`config.mk`:
```
export PLATFORM = ihp-sg13g2
export DESIGN_NAME = coax_frame_rx
export DESIGN_NICKNAME = d
export VERILOG_FILES = /design/src/rtl/coax_frame_rx.sv
export SDC_FILE = /design/constraint.sdc
export NUM_CORES = 1
export LEC_CHECK = 0
export BUFFER_PORTS_ARGS = -buffer_cell sg13g2_buf_2
export CAP_MARGIN = 30
export CORE_MARGIN = 24
export CORE_UTILIZATION = 40
export DETAILED_ROUTE_END_ITERATION = 12
export PLACE_DENSITY = 0.53
export SLEW_MARGIN = 20
export SYNTH_ARGS = -nofsm -noshare
export SYNTH_HDL_FRONTEND = slang
export SYNTH_SLANG_ARGS = --single-unit
export TNS_END_PERCENT = 20
```
`constraint.sdc`:
```
create_clock -name clk -period 2.2 [get_ports clk]
set_clock_uncertainty 0.15 [all_clocks]
set_input_delay 0.11 -clock clk [delete_from_list [all_inputs] [get_ports clk]]
set_output_delay 0.11 -clock clk [all_outputs]
set_load 0.005 [all_outputs]
```
`src/rtl/coax_frame_rx.sv`:
```
// rtl/coax_frame_rx.sv - 3270 coax Manchester frame receiver with word FIFO and sticky error code
module coax_frame_rx #(
    parameter int CLOCKS_PER_BIT = 8,
    parameter int DEPTH          = 8,
    parameter bit PARITY_ODD     = 1'b0
) (
    input  logic                     clk,
    input  logic                     reset,
    input  logic                     rx,
    input  logic                     read,
    input  logic                     clear_error,
    output logic [9:0]               data,
    output logic                     last,
    output logic                     data_available,
    output logic [$clog2(DEPTH):0]   count,
    output logic                     active,
    output logic                     error,
    output logic [2:0]               error_code
);

    localparam int HALF = CLOCKS_PER_BIT / 2;
    localparam int TOL  = CLOCKS_PER_BIT / 4;
    localparam int CW   = $clog2(4 * CLOCKS_PER_BIT) + 1;
    localparam int AW   = $clog2(DEPTH);
    localparam int AW1  = AW + 1;
    localparam logic [CW-1:0]  CNT_MAX  = '1;
    localparam logic [AW1-1:0] FULL_CNT = AW1'(DEPTH);

    localparam logic [2:0] E_MID = 3'd1;
    localparam logic [2:0] E_PAR = 3'd2;
    localparam logic [2:0] E_END = 3'd3;
    localparam logic [2:0] E_OVF = 3'd4;

    typedef enum logic [2:0] {
        S_IDLE,
        S_START,
        S_SYNC,
        S_DATA,
        S_PARITY,
        S_END,
        S_ERROR
    } state_t;

    state_t          r_state, w_state_nx;
    logic            r_sync1, r_sync2, r_rx_d;
    logic [1:0]      r_sub, w_sub_nx;
    logic [CW-1:0]   r_cnt, w_cnt_nx;
    logic [2:0]      r_ones, w_ones_nx;
    logic [9:0]      r_shift, w_shift_nx;
    logic [3:0]      r_bits, w_bits_nx;
    logic [9:0]      r_hold, w_hold_nx;
    logic            r_hold_vld, w_hold_vld_nx;
    logic [2:0]      r_err_code, w_err_nx, w_fault;

    logic [10:0]     r_mem [DEPTH];
    logic [AW-1:0]   r_rd, r_wr;
    logic [AW1-1:0]  r_count;

    logic            w_rise, w_fall, w_edge, w_mid, w_bit_to;
    logic            w_full, w_pop, w_push_req, w_push, w_push_last;
    logic [9:0]      w_push_data;

    function automatic logic in_win(input logic [CW-1:0] c, input int tgt);
        return (int'(c) >= tgt - TOL) && (int'(c) <= tgt + TOL);
    endfunction

    function automatic logic past_win(input logic [CW-1:0] c, input int tgt);
        return int'(c) > tgt + TOL;
    endfunction

    assign w_rise   = r_sync2 & ~r_rx_d;
    assign w_fall   = ~r_sync2 & r_rx_d;
    assign w_edge   = w_rise | w_fall;
    // r_cnt counts clocks since the last bit-clock reference; mid-bit edges land at CLOCKS_PER_BIT
    assign w_mid    = w_edge && in_win(r_cnt, CLOCKS_PER_BIT);
    assign w_bit_to = past_win(r_cnt, CLOCKS_PER_BIT);
    assign w_full   = (r_count == FULL_CNT);
    assign w_pop    = read && (r_count != '0);

    always_comb begin
        w_state_nx    = r_state;
        w_sub_nx      = r_sub;
        w_cnt_nx      = (r_cnt == CNT_MAX) ? r_cnt : r_cnt + 1'b1;
        w_ones_nx     = r_ones;
        w_shift_nx    = r_shift;
        w_bits_nx     = r_bits;
        w_hold_nx     = r_hold;
        w_hold_vld_nx = r_hold_vld;
        w_err_nx      = r_err_code;
        w_fault       = 3'd0;
        w_push_req    = 1'b0;
        w_push_last   = 1'b0;
        w_push_data   = r_hold;
        w_push        = 1'b0;

        case (r_state)
            S_IDLE: begin
                if (w_rise) begin
                    w_cnt_nx = CW'(1);
                    if (r_ones != 3'd0 && in_win(r_cnt, CLOCKS_PER_BIT)) begin
                        if (r_ones == 3'd4) begin
                            w_state_nx = S_START;
                            w_sub_nx   = 2'd0;
                            w_ones_nx  = 3'd0;
                        end else begin
                            w_ones_nx = r_ones + 3'd1;
                        end
                    end else begin
                        w_ones_nx = 3'd1;
                    end
                end else if (w_fall) begin
                    if (!in_win(r_cnt, HALF)) w_ones_nx = 3'd0;
                end else if (r_ones != 3'd0 && w_bit_to) begin
                    w_ones_nx = 3'd0;
                end
            end

            // Extra bit-1 cells are tolerated until the low-3/high-3 violation shows up
            S_START: begin
                case (r_sub)
                    2'd0: begin
                        if (w_fall && in_win(r_cnt, HALF)) begin
                            w_sub_nx = 2'd1;
                            w_cnt_nx = CW'(1);
                        end else if (w_edge || past_win(r_cnt, HALF)) begin
                            w_state_nx = S_IDLE;
                        end
                    end
                    2'd1: begin
                        if (w_rise && in_win(r_cnt, HALF)) begin
                            w_sub_nx = 2'd0;
                            w_cnt_nx = CW'(1);
                        end else if (w_rise && in_win(r_cnt, 3 * HALF)) begin
                            w_sub_nx = 2'd2;
                            w_cnt_nx = CW'(1);
                        end else if (w_edge || past_win(r_cnt, 3 * HALF)) begin
                            w_state_nx = S_IDLE;
                        end
                    end
                    default: begin
                        if (w_fall && in_win(r_cnt, 3 * HALF)) begin
                            w_state_nx = S_SYNC;
                            w_cnt_nx   = CW'(1 + HALF);
                        end else if (w_edge || past_win(r_cnt, 3 * HALF)) begin
                            w_state_nx = S_IDLE;
                        end
                    end
                endcase
            end

            S_SYNC: begin
                if (w_mid) begin
                    w_cnt_nx = CW'(1);
                    if (w_rise) begin
                        w_state_nx    = S_DATA;
                        w_bits_nx     = 4'd0;
                        w_push_req    = r_hold_vld;
                        w_hold_vld_nx = 1'b0;
                    end else begin
                        w_state_nx = S_END;
                        w_sub_nx   = 2'd0;
                    end
                end else if (w_bit_to) begin
                    w_fault = E_MID;
                end
            end

            S_DATA: begin
                if (w_mid) begin
                    w_cnt_nx   = CW'(1);
                    w_shift_nx = {r_shift[8:0], w_rise};
                    w_bits_nx  = r_bits + 4'd1;
                    if (r_bits == 4'd9) w_state_nx = S_PARITY;
                end else if (w_bit_to) begin
                    w_fault = E_MID;
                end
            end

            S_PARITY: begin
                if (w_mid) begin
                    w_cnt_nx = CW'(1);
                    if ((1'b1 ^ (^r_shift) ^ w_rise) != PARITY_ODD) begin
                        w_fault = E_PAR;
                    end else begin
                        w_hold_nx     = r_shift;
                        w_hold_vld_nx = 1'b1;
                        w_state_nx    = S_SYNC;
                    end
                end else if (w_bit_to) begin
                    w_fault = E_MID;
                end
            end

            S_END: begin
                if (r_sub == 2'd0) begin
                    if (w_rise && in_win(r_cnt, HALF)) begin
                        w_sub_nx = 2'd1;
                        w_cnt_nx = CW'(1);
                    end else if (w_edge || past_win(r_cnt, HALF)) begin
                        w_fault = E_END;
                    end
                end else begin
                    if (w_fall && in_win(r_cnt, 2 * HALF)) begin
                        w_push_req    = r_hold_vld;
                        w_push_last   = 1'b1;
                        w_hold_vld_nx = 1'b0;
                        w_state_nx    = S_IDLE;
                        w_ones_nx     = 3'd0;
                    end else if (w_edge || past_win(r_cnt, 2 * HALF)) begin
                        w_fault = E_END;
                    end
                end
            end

            default: begin
                if (clear_error) begin
                    w_state_nx = S_IDLE;
                    w_err_nx   = 3'd0;
                    w_ones_nx  = 3'd0;
                end
            end
        endcase

        if (w_push_req && w_full && !w_pop) w_fault = E_OVF;
        w_push = w_push_req && !(w_full && !w_pop);

        if (w_fault != 3'd0) begin
            w_state_nx    = S_ERROR;
            w_err_nx      = w_fault;
            w_hold_vld_nx = 1'b0;
        end
    end

    always_ff @(posedge clk or negedge reset) begin
        if (!reset) begin
            r_sync1    <= 1'b0;
            r_sync2    <= 1'b0;
            r_rx_d     <= 1'b0;
            r_state    <= S_IDLE;
            r_sub      <= 2'd0;
            r_cnt      <= '0;
            r_ones     <= 3'd0;
            r_shift    <= 10'd0;
            r_bits     <= 4'd0;
            r_hold     <= 10'd0;
            r_hold_vld <= 1'b0;
            r_err_code <= 3'd0;
        end else begin
            r_sync1    <= rx;
            r_sync2    <= r_sync1;
            r_rx_d     <= r_sync2;
            r_state    <= w_state_nx;
            r_sub      <= w_sub_nx;
            r_cnt      <= w_cnt_nx;
            r_ones     <= w_ones_nx;
            r_shift    <= w_shift_nx;
            r_bits     <= w_bits_nx;
            r_hold     <= w_hold_nx;
            r_hold_vld <= w_hold_vld_nx;
            r_err_code <= w_err_nx;
        end
    end

    always_ff @(posedge clk) begin
        if (w_push) r_mem[r_wr] <= {w_push_last, w_push_data};
    end

    always_ff @(posedge clk or negedge reset) begin
        if (!reset) begin
            r_rd    <= '0;
            r_wr    <= '0;
            r_count <= '0;
        end else begin
            if (w_push) r_wr <= r_wr + 1'b1;
            if (w_pop)  r_rd <= r_rd + 1'b1;
            case ({w_push, w_pop})
                2'b10:   r_count <= r_count + 1'b1;
                2'b01:   r_count <= r_count - 1'b1;
                default: r_count <= r_count;
            endcase
        end
    end

    // Head word is masked while empty so stale RAM never reaches the outputs
    assign data           = (r_count != '0) ? r_mem[r_rd][9:0] : 10'd0;
    assign last           = (r_count != '0) ? r_mem[r_rd][10]  : 1'b0;
    assign data_available = (r_count != '0);
    assign count          = r_count;
    assign active         = r_state inside {S_START, S_SYNC, S_DATA, S_PARITY, S_END};
    assign error          = (r_err_code != 3'd0);
    assign error_code     = r_err_code;

endmodule

```
After elaboration in Yosys (flattened, before gate mapping):

Memories as Yosys holds them, arrays and structs flattened.
Index checks and enable logic that the tools add are counted.

* $add $sub $neg: 7
* magnitude comparators: 9
* eq/ne operators: 44
* mux-type cells: 89
* bitwise logic cells: 9
* reduce and logical (&&, ||, !) cells: 48

Operators by type and width (count)
* two-way mux 3 bit: 30
* two-way mux 6 bit: 9
* != test 3 bit (second input constant): 12
* two-way mux 2 bit: 15
* != test 4 bit (second input constant): 7
* case mux 6 bit (4 select lines): 1
* != test 2 bit (second input constant): 11
* two-way mux 1 bit: 19
* case mux 3 bit (3 select lines): 2
* case mux 3 bit (6 select lines): 1
* logical AND 1 bit: 16
* case mux 4 bit (2 select lines): 2
* AND reduction 15 bit: 1
* > comparator 6 x 4 -> 1 bit (second input constant): 2
* less-or-equal comparator 6 x 4 -> 1 bit (second input constant): 2
* two-way mux 4 bit: 3
* case mux 6 bit (2 select lines): 1
* nonzero test 3 bit: 4
* nonzero test 4 bit: 3
* AND reduction 11 bit: 1
* two-way mux 10 bit: 1
* parity 10 bit: 1
* adder 3 x 1 -> 3 bit (second input constant): 3
* == test 3 bit (second input constant): 3
* 41 further kinds: 56

* flip-flop bits (word level): 55
* bits in writable memories: 88
* input bits: 5
* output and inout bits: 21
* logic and storage cells: 222
* memories kept: 1

Memory list
* r_mem: depth 8, bits a word 11, rd ports 1, clocked after memory_dff 0, wr ports 1, line 55 `logic [10:0] r_mem [DEPTH];`

Depth between registers and ports, before layout:

Gate-level depths: netlist (run 1).

* depth after elaboration: 12
* depth in mapped cells: 10
* depth with buffers taken out: 8

Worst setup path before layout (run 1):

No wires, ideal clock.

* path type: register -> register
* start: reg r_sync2
* end: mem r_mem[3][0]
* setup time: 122 ps
* arrival: 1328 ps
* setup slack: 599 ps
* stages on the path, launching flop included: 11
* path buffers: 3
* path through: dfrbpq_1 nor2b_1 buf_1 nand3b_1 a221oi_1 and3_1 buf_2 nand2_2 nor2_2 buf_8 mux2_1

* cells in the longest elaborated chain, start to end: 9

Ends and longest elaborated chain
* start: declaration: line 45 `logic r_sync1, r_sync2, r_rx_d;`
* start signal: assignment: line 250 `r_sync2 <= r_sync1;`
* NOT 1 bit: line 72 `assign w_fall = ~r_sync2 & r_rx_d;`
* AND 1 bit: line 72
* logical AND 1 bit or bitwise OR 1 bit (tied branches): line 203, 73
* two-way mux 1 bit or logical AND 1 bit (tied branches): line 203, 75
* two-way mux 1 bit, on equally long branches: line 195, 152
* case mux 1 bit (2 select lines) *: line 96 `case (r_state)`
* logical AND 1 bit *: line 225 `w_push = w_push_req && !(w_full && !w_pop);`
* two-way mux 1 bit *: line 265 `if (w_push) r_mem[r_wr] <= {w_push_last, w_push_data};`
* two-way mux 1 bit (not written as such) *: line 265
* end: declaration: line 55

Every way passes the cells marked *; elsewhere a longest branch is shown, timed or not.

Final worst setup path (run 1):

* start: reg r_state[2]
* end: mem r_mem[3][7]

* cells in the longest elaborated chain, start to end: 5

Ends and longest elaborated chain
* start: declaration: line 44 `state_t r_state, w_state_nx;`
* start signal: assignment: line 252 `r_state <= w_state_nx;`
* == test 3 bit or == test 3 x 2 -> 1 bit (tied branches): line 96
* case mux 1 bit (2 select lines) *: line 96
* logical AND 1 bit *: line 225
* two-way mux 1 bit *: line 265
* two-way mux 1 bit (not written as such) *: line 265

Marks and branches as above.

==> results of run 1 <==
==> registers in the layout (all words and copies together) (netlist names) <==
signal,cells
r_wr,3
r_rx_d,1
r_hold,10
r_state,3
r_shift,10
count,4
r_ones,3
r_mem,88
r_rd,3
r_sync2,1
r_sync1,1
r_sub,2
r_bits,4
r_hold_vld,1
error_code,3
r_cnt,6
==> power by group through the flow <==
stage | combinational, W | sequential, W | clock, W
floorplan | 0.00139 | 0.00391 | 0
finish | 0.00162 | 0.00400 | 0.00311
global placement | 0.00161 | 0.00402 | 0
global route | 0.00174 | 0.00403 | 0.00327
detailed placement | 0.00160 | 0.00403 | 0
CTS | 0.00161 | 0.00400 | 0.00314
==> cell families (layout without fill, tap and decap cells) <==
| group | after synthesis | in the layout |
|---|---|---|
| and+or+nand+nor | 184 | 184 |
| DFF | 143 | 143 |
| muxes | 135 | 135 |
| AOI/OAI and AO/OA | 76 | 76 |
| buffers and inverters | 71 | 166 |
| xor gates and xnor gates | 20 | 20 |
| other | 1 | 88 |
==> routing by layer <==
metal | wire length (µm) | global-route usage (%)
Metal2 | 12200 | 14.4
Metal4 | 251 | 0
Metal5 | 0 | 0
Metal3 | 9810 | 9.39
==> through the flow <==
stage / util [%] / hold slack (ps) / power (W)
floorplan: - / -7.77 / 0.00530
finish: 48.5 / 44.9 / 0.00872
global placement: 43.4 / 38.5 / 0.00563
detailed placement: 43.4 / 38.0 / 0.00563
global route: 48.5 / 50.0 / 0.00904
CTS: 48.5 / 45.9 / 0.00876
==> final timing paths <==
kind	start	endpoint	slack, ps	cells past startpoint
max	r_state[2]$_DFFE_PN0P_	r_mem[3][7]$_DFFE_PP_	280	8
min	r_sync1$_DFF_PN0_	r_sync2$_DFF_PN0_	40	0
max reg2reg	r_state[2]$_DFFE_PN0P_	r_mem[3][7]$_DFFE_PP_	280	8
min reg2reg	r_sync1$_DFF_PN0_	r_sync2$_DFF_PN0_	40	0
max in group asynchronous	reset	r_hold_vld$_DFFE_PN0P_	1160	4
min in group asynchronous	reset	error_code[1]$_DFFE_PN0P_	190	2
==> worst max-delay path, cell delays in order, from the launching register on <==
cell and delay [ps]:
dfrbpq_1 230, nor2b_2 150, nand4_1 180, a221oi_1 260, and3_1 250, nand2_2 90, nor2_2 120, buf_2 190
mux2_1 180
==> placed cells by master (no fill, tap or decap), types with 17 or more instances in the layout <==
master,synthesis,final
buf_1,34,49
mux4_1,22,22
dfrbpq_1,143,143
nor2_1,42,42
nor3_1,19,19
buf_2,8,30
nand2_1,29,29
o21ai_1,35,35
tiehi,1,88
inv_1,16,31
a21oi_1,29,29
mux2_1,113,113
nor2b_1,22,22
buf_8,3,36
xnor2_1,17,17
==> layout make-up <==
cell class	count	area, µm²	area share [%]
Multi-Input combinational cell	415	5560	35.6
Tie cell	88	639	4.08
Timing Repair Buffer	86	764	4.88
Sequential cell	143	7010	44.8
Clock inverter	15	81.6	0.522
Inverter	16	87.1	0.557
Clock buffer	49	1500	9.61
==> flow_summary.ini, run 1 <==
[synth]
yosysWarnings = 1
syn_inst = 630
synth_compound_area_share_pct = 5.59
synth_comb_area_leader = multiplexers
ys_types = 36
synthSimpleGateAreaFrac_pct = 12.5
synth_seq_cells = 143
ys_seq_area_share_pct = 53.1
synth_commonest_cells = dfrbpq_1 (143), mux2_1 (113), nor2_1 (42), o21ai_1 (35), buf_1 (34)
synth_mux_area_share_pct = 21.9
yosys.area.top_type_share_pct = 53.1
netlist.top_cell.by_area = dfrbpq_1
synthTopCellsByArea = dfrbpq_1 (53%), mux2_1 (16%), mux4_1 (6.4%)
synth_ff_type = dfrbpq_1
synth.most_common_cell = dfrbpq_1
syn_avg_cell_area_um2 = 21.0
netlist_area_um2 = 13200
synth_xor_area_share_pct = 2.20

[grt]
grt_usage_pct = 5.83
grt_pass1_wl_um = 35500
antenna_found_initial = 0
grt_max_degree = 17
grt_pass1_vias = 5392
overflow = 0

[pwr]
power_frac_comb_pct = 18.6
intPower_w = 0.00684
power.density_nw_per_um2 = 557
power_frac_clock_pct = 35.6
power_switching_share_pct = 21.5
p_leak_nw = 1140
max-vdd-ir-drop_mv = 6.67
seqPwrFrac_pct = 45.8
p_switching_w = 0.00188

[cts]
insertion_delay_ps = 370
cts_sinks = 143
root_buffer = buf_8
h-tree-depth = 5
cts_resized = 0
cts_buffers = 49
cts_hold_buf = 4
cts_tree = done
postCtsSetupBuffers = 0
cts_max_path_buffers = 3
clk_pin_slew_ps = 30

[timing]
post-route-min-period_ps = 1920
drv_fanout = 1
tightest_slew_ps = 339
clock.fmax_mhz = 521
slew_headroom_pct = 86.5
drv_slew = 0
setup_viol = 0
finalCritPeriodShare_pct = 87.3
timing.final.ws_setup_ps = 280
finalHoldViolations = 0
rsz0062_at_grt = false
tns_ps = 0

[worst_setup_path]
critPathLaunchType = register
critPathMaxFanout = 8
cp.required_ps = 2300
cp-end-kind = register
crit_type = register to register
worst_ep_arrival_time_ps = 2020

[route]
dr.pass1.iters = 4
drt-initial-drc-count = 218
wl_um = 22200
wl_per_cell_um = 27.4
vias = 4970
route.detailed.drc = 0
drtAntennaViolNets = 0
routed_via_density = 6.12

[layout]
drive_gt1_share_pct = 11.2
final_cell_area_um2 = 15600
antenna_cells = 0
stdcell_count = 812
syn2layout_area_growth_pct = 18.5
fill_cells = 1803
finalNetCount = 804

[floorplanning]
io_pins = 26
die_y_um = 230
dieWidth_um = 230
tap_cells = 0
fp-row-count = 47
start_util_pct = 40.9
core_area_um2 = 32200
die-area_um2 = 52700

[run]
cap_violations = 0

[outcome]
failed_checks = fanout limit
outcome = complete, but fails checks

[placed_design]
routabilityCongestion = 0.470
port_buffers = 25
place_hpwl_um = 16700
placed_cells = 744
dp_slack_ps = 286
placedInstanceArea_um2 = 14000

[hold_path]
holdCritPathClass = register to register
(Power assumes the default switching activity.)
==> run 2: changes to the inputs <==
Settings changed: BUFFER_PORTS_ARGS -buffer_cell sg13g2_buf_2 to default, DONT_BUFFER_PORTS from default to 1, GPL_TIMING_DRIVEN from default to 0, PLACE_DENSITY 0.53 to 0.52.
==> run 2 against run 1 <==
  * The run still ends with fanout limit unresolved
  * Clock power hardly changed
  * Via count rose by 2.3%
  * Combinational power up 12%
  * Utilization rose by 0.78 points
  * Critical path depth grew 4
  * Die area is the same
  * Sequential power down 2%
  * Setup slack got worse by 150 ps
  * Global-route usage is 0.34 points higher
  * Clock-buffer cell count is the same
  * Register-to-register slack worse by 150 ps
  * Worst hold slack worse by 3.8 ps
  * Critical path type unchanged
==> flow_summary.ini, run 2 (synthesized netlist as in run 1, its figures left out) <==
[outcome]
outcome = complete, but fails checks
failed_checks = fanout limit

[timing]
drv_fanout = 1
drv_slew = 0
finalCritPeriodShare_pct = 94.0
finalHoldViolations = 0
rsz0062_at_grt = false
setup_viol = 0
slew_headroom_pct = 86.0
post-route-min-period_ps = 2070
tns_ps = 0
clock.fmax_mhz = 483
tightest_slew_ps = 350
whs_ps = 41.1

[placed_design]
placed_cells = 755
routabilityCongestion = 0.455
port_buffers = 0
place_hpwl_um = 17400

[route]
routed_via_density = 6.09
drt-initial-drc-count = 187
wl_per_cell_um = 28.9
vias = 5082
wl_um = 24100
drtAntennaViolNets = 0
dr.pass1.iters = 4
route.detailed.drc = 0

[layout]
finalNetCount = 827
drive_gt1_share_pct = 11.3
layout_commonest_cell = dfrbpq_1
syn2layout_area_growth_pct = 20.4
largest_register_ffs = 88
top_register = r_mem
stdcell_count = 835
final_cell_mix = dfrbpq_1 (143), mux2_1 (113), tiehi (88)
antenna_cells = 0
reg.largest.list = r_mem x88, r_hold x10, r_shift x10

[pwr]
power.density_nw_per_um2 = 557
design_power_total_w = 0.00886
p_leak_nw = 1120
max-vdd-ir-drop_mv = 4.67

[cts]
root_buffer = buf_8
cts_max_path_buffers = 3
clk_pin_slew_ps = 30
insertion_delay_ps = 370
h-tree-depth = 5
cts_tree = done
cts_sinks = 143
cts_buffers = 49

[grt]
grt_max_degree = 56
grt_usage_pct = 6.17
grt_use_metal4_pct = 0
antenna_found_initial = 0
grt_pass1_vias = 5377
metal2_usage_pct = 14.9
overflow = 0
grt_most_used_layer = Metal2
grt_pass1_wl_um = 37100
grtUsagemetal3_pct = 10.2

[floorplanning]
dieWidth_um = 230
start_util_pct = 40.9
die_y_um = 230
fp-row-count = 47
die-area_um2 = 52700
io_pins = 26
tap_cells = 0
core_area_um2 = 32200

[worst_setup_path]
rrSetupSlack_ps = 130
r2r-start = r_sub[1]$_DFFE_PN0P_
critPathMaxFanout = 8
worst_ep_arrival_time_ps = 2160
critPathLaunchType = register
crit_type = register to register
crit_path_start = r_sub[1]$_DFFE_PN0P_
cp.required_ps = 2290
cp-end-kind = register

[hold_path]
worstHoldStart = r_sync1$_DFF_PN0_
holdCritPathClass = register to register

[run]
cap_violations = 0
run 2: report_power, final:
group / switching [W] / internal [W] / total, W
combinational: 0.000909 / 0.000908 / 0.00182
clock: 0.000952 / 0.00217 / 0.00313
sequential: 0.0000995 / 0.00381 / 0.00391
total: 0.00196 / 0.00690 / 0.00886
run 2: path summary, 6_finish.rpt:
path,to,cells past startpoint
setup / recovery,r_mem[6][6]$_DFFE_PP_,12
setup reg to reg,r_mem[6][6]$_DFFE_PP_,12
min in group asynchronous,r_wr[2]$_DFFE_PN0P_,2
hold reg to reg,r_sync2$_DFF_PN0_,0
max in group asynchronous,error_code[1]$_DFFE_PN0P_,4
hold / removal,r_sync2$_DFF_PN0_,0
run 2: repair_timing:
action | 4_1_cts | 5_1_grt
setup endpoints to repair | 73 | 65
hold buffers | 5 | 0
endpoints found under the hold margin | 65 | 0
gates resized for setup | 5 | 11
pin swaps | 1 | 1
setup buffers | 2 | 0
gates cloned | 0 | 0
run 2: metrics by stage:
stage          worst slack [ps]  util, %  instance area, µm²
2_1_floorplan               599        -               13800
3_3_place_gp                254     42.9               13800
3_5_place_dp               -169     43.8               14100
4_1_cts                    18.1     49.0               15800
5_1_grt                    2.62     49.3               15900
6_report                    131     49.3               15900
run 2: layer usage:
metal	part of all wire [%]	vias up	wire length [µm]
Metal1	-	2661	-
Metal2	52	2347	12500
Metal3	46	74	11200
Metal4	1.8	0	435
Metal5	0	-	0
run 2: cell type report:
cell class                 count  area (µm²)
fill                        1814       16300
sequential                   143        7010
multi-input combinational    415        5570
clock buffer                  49        1500
tie                           88         639
buffer                        55         537
timing repair buffer          54         470
inverter                      16        87.1
clock inverter                15        81.6
run 2: worst max-delay path, stage by stage (launching register included):
cell      delay (ps)
dfrbpq_1         170
buf_4             80
buf_1            140
or2_1            130
nand4_1          170
a221oi_1         160
buf_2            120
and3_1           120
buf_2            100
nand3_1          140
buf_4            130
buf_2            160
mux2_1           170
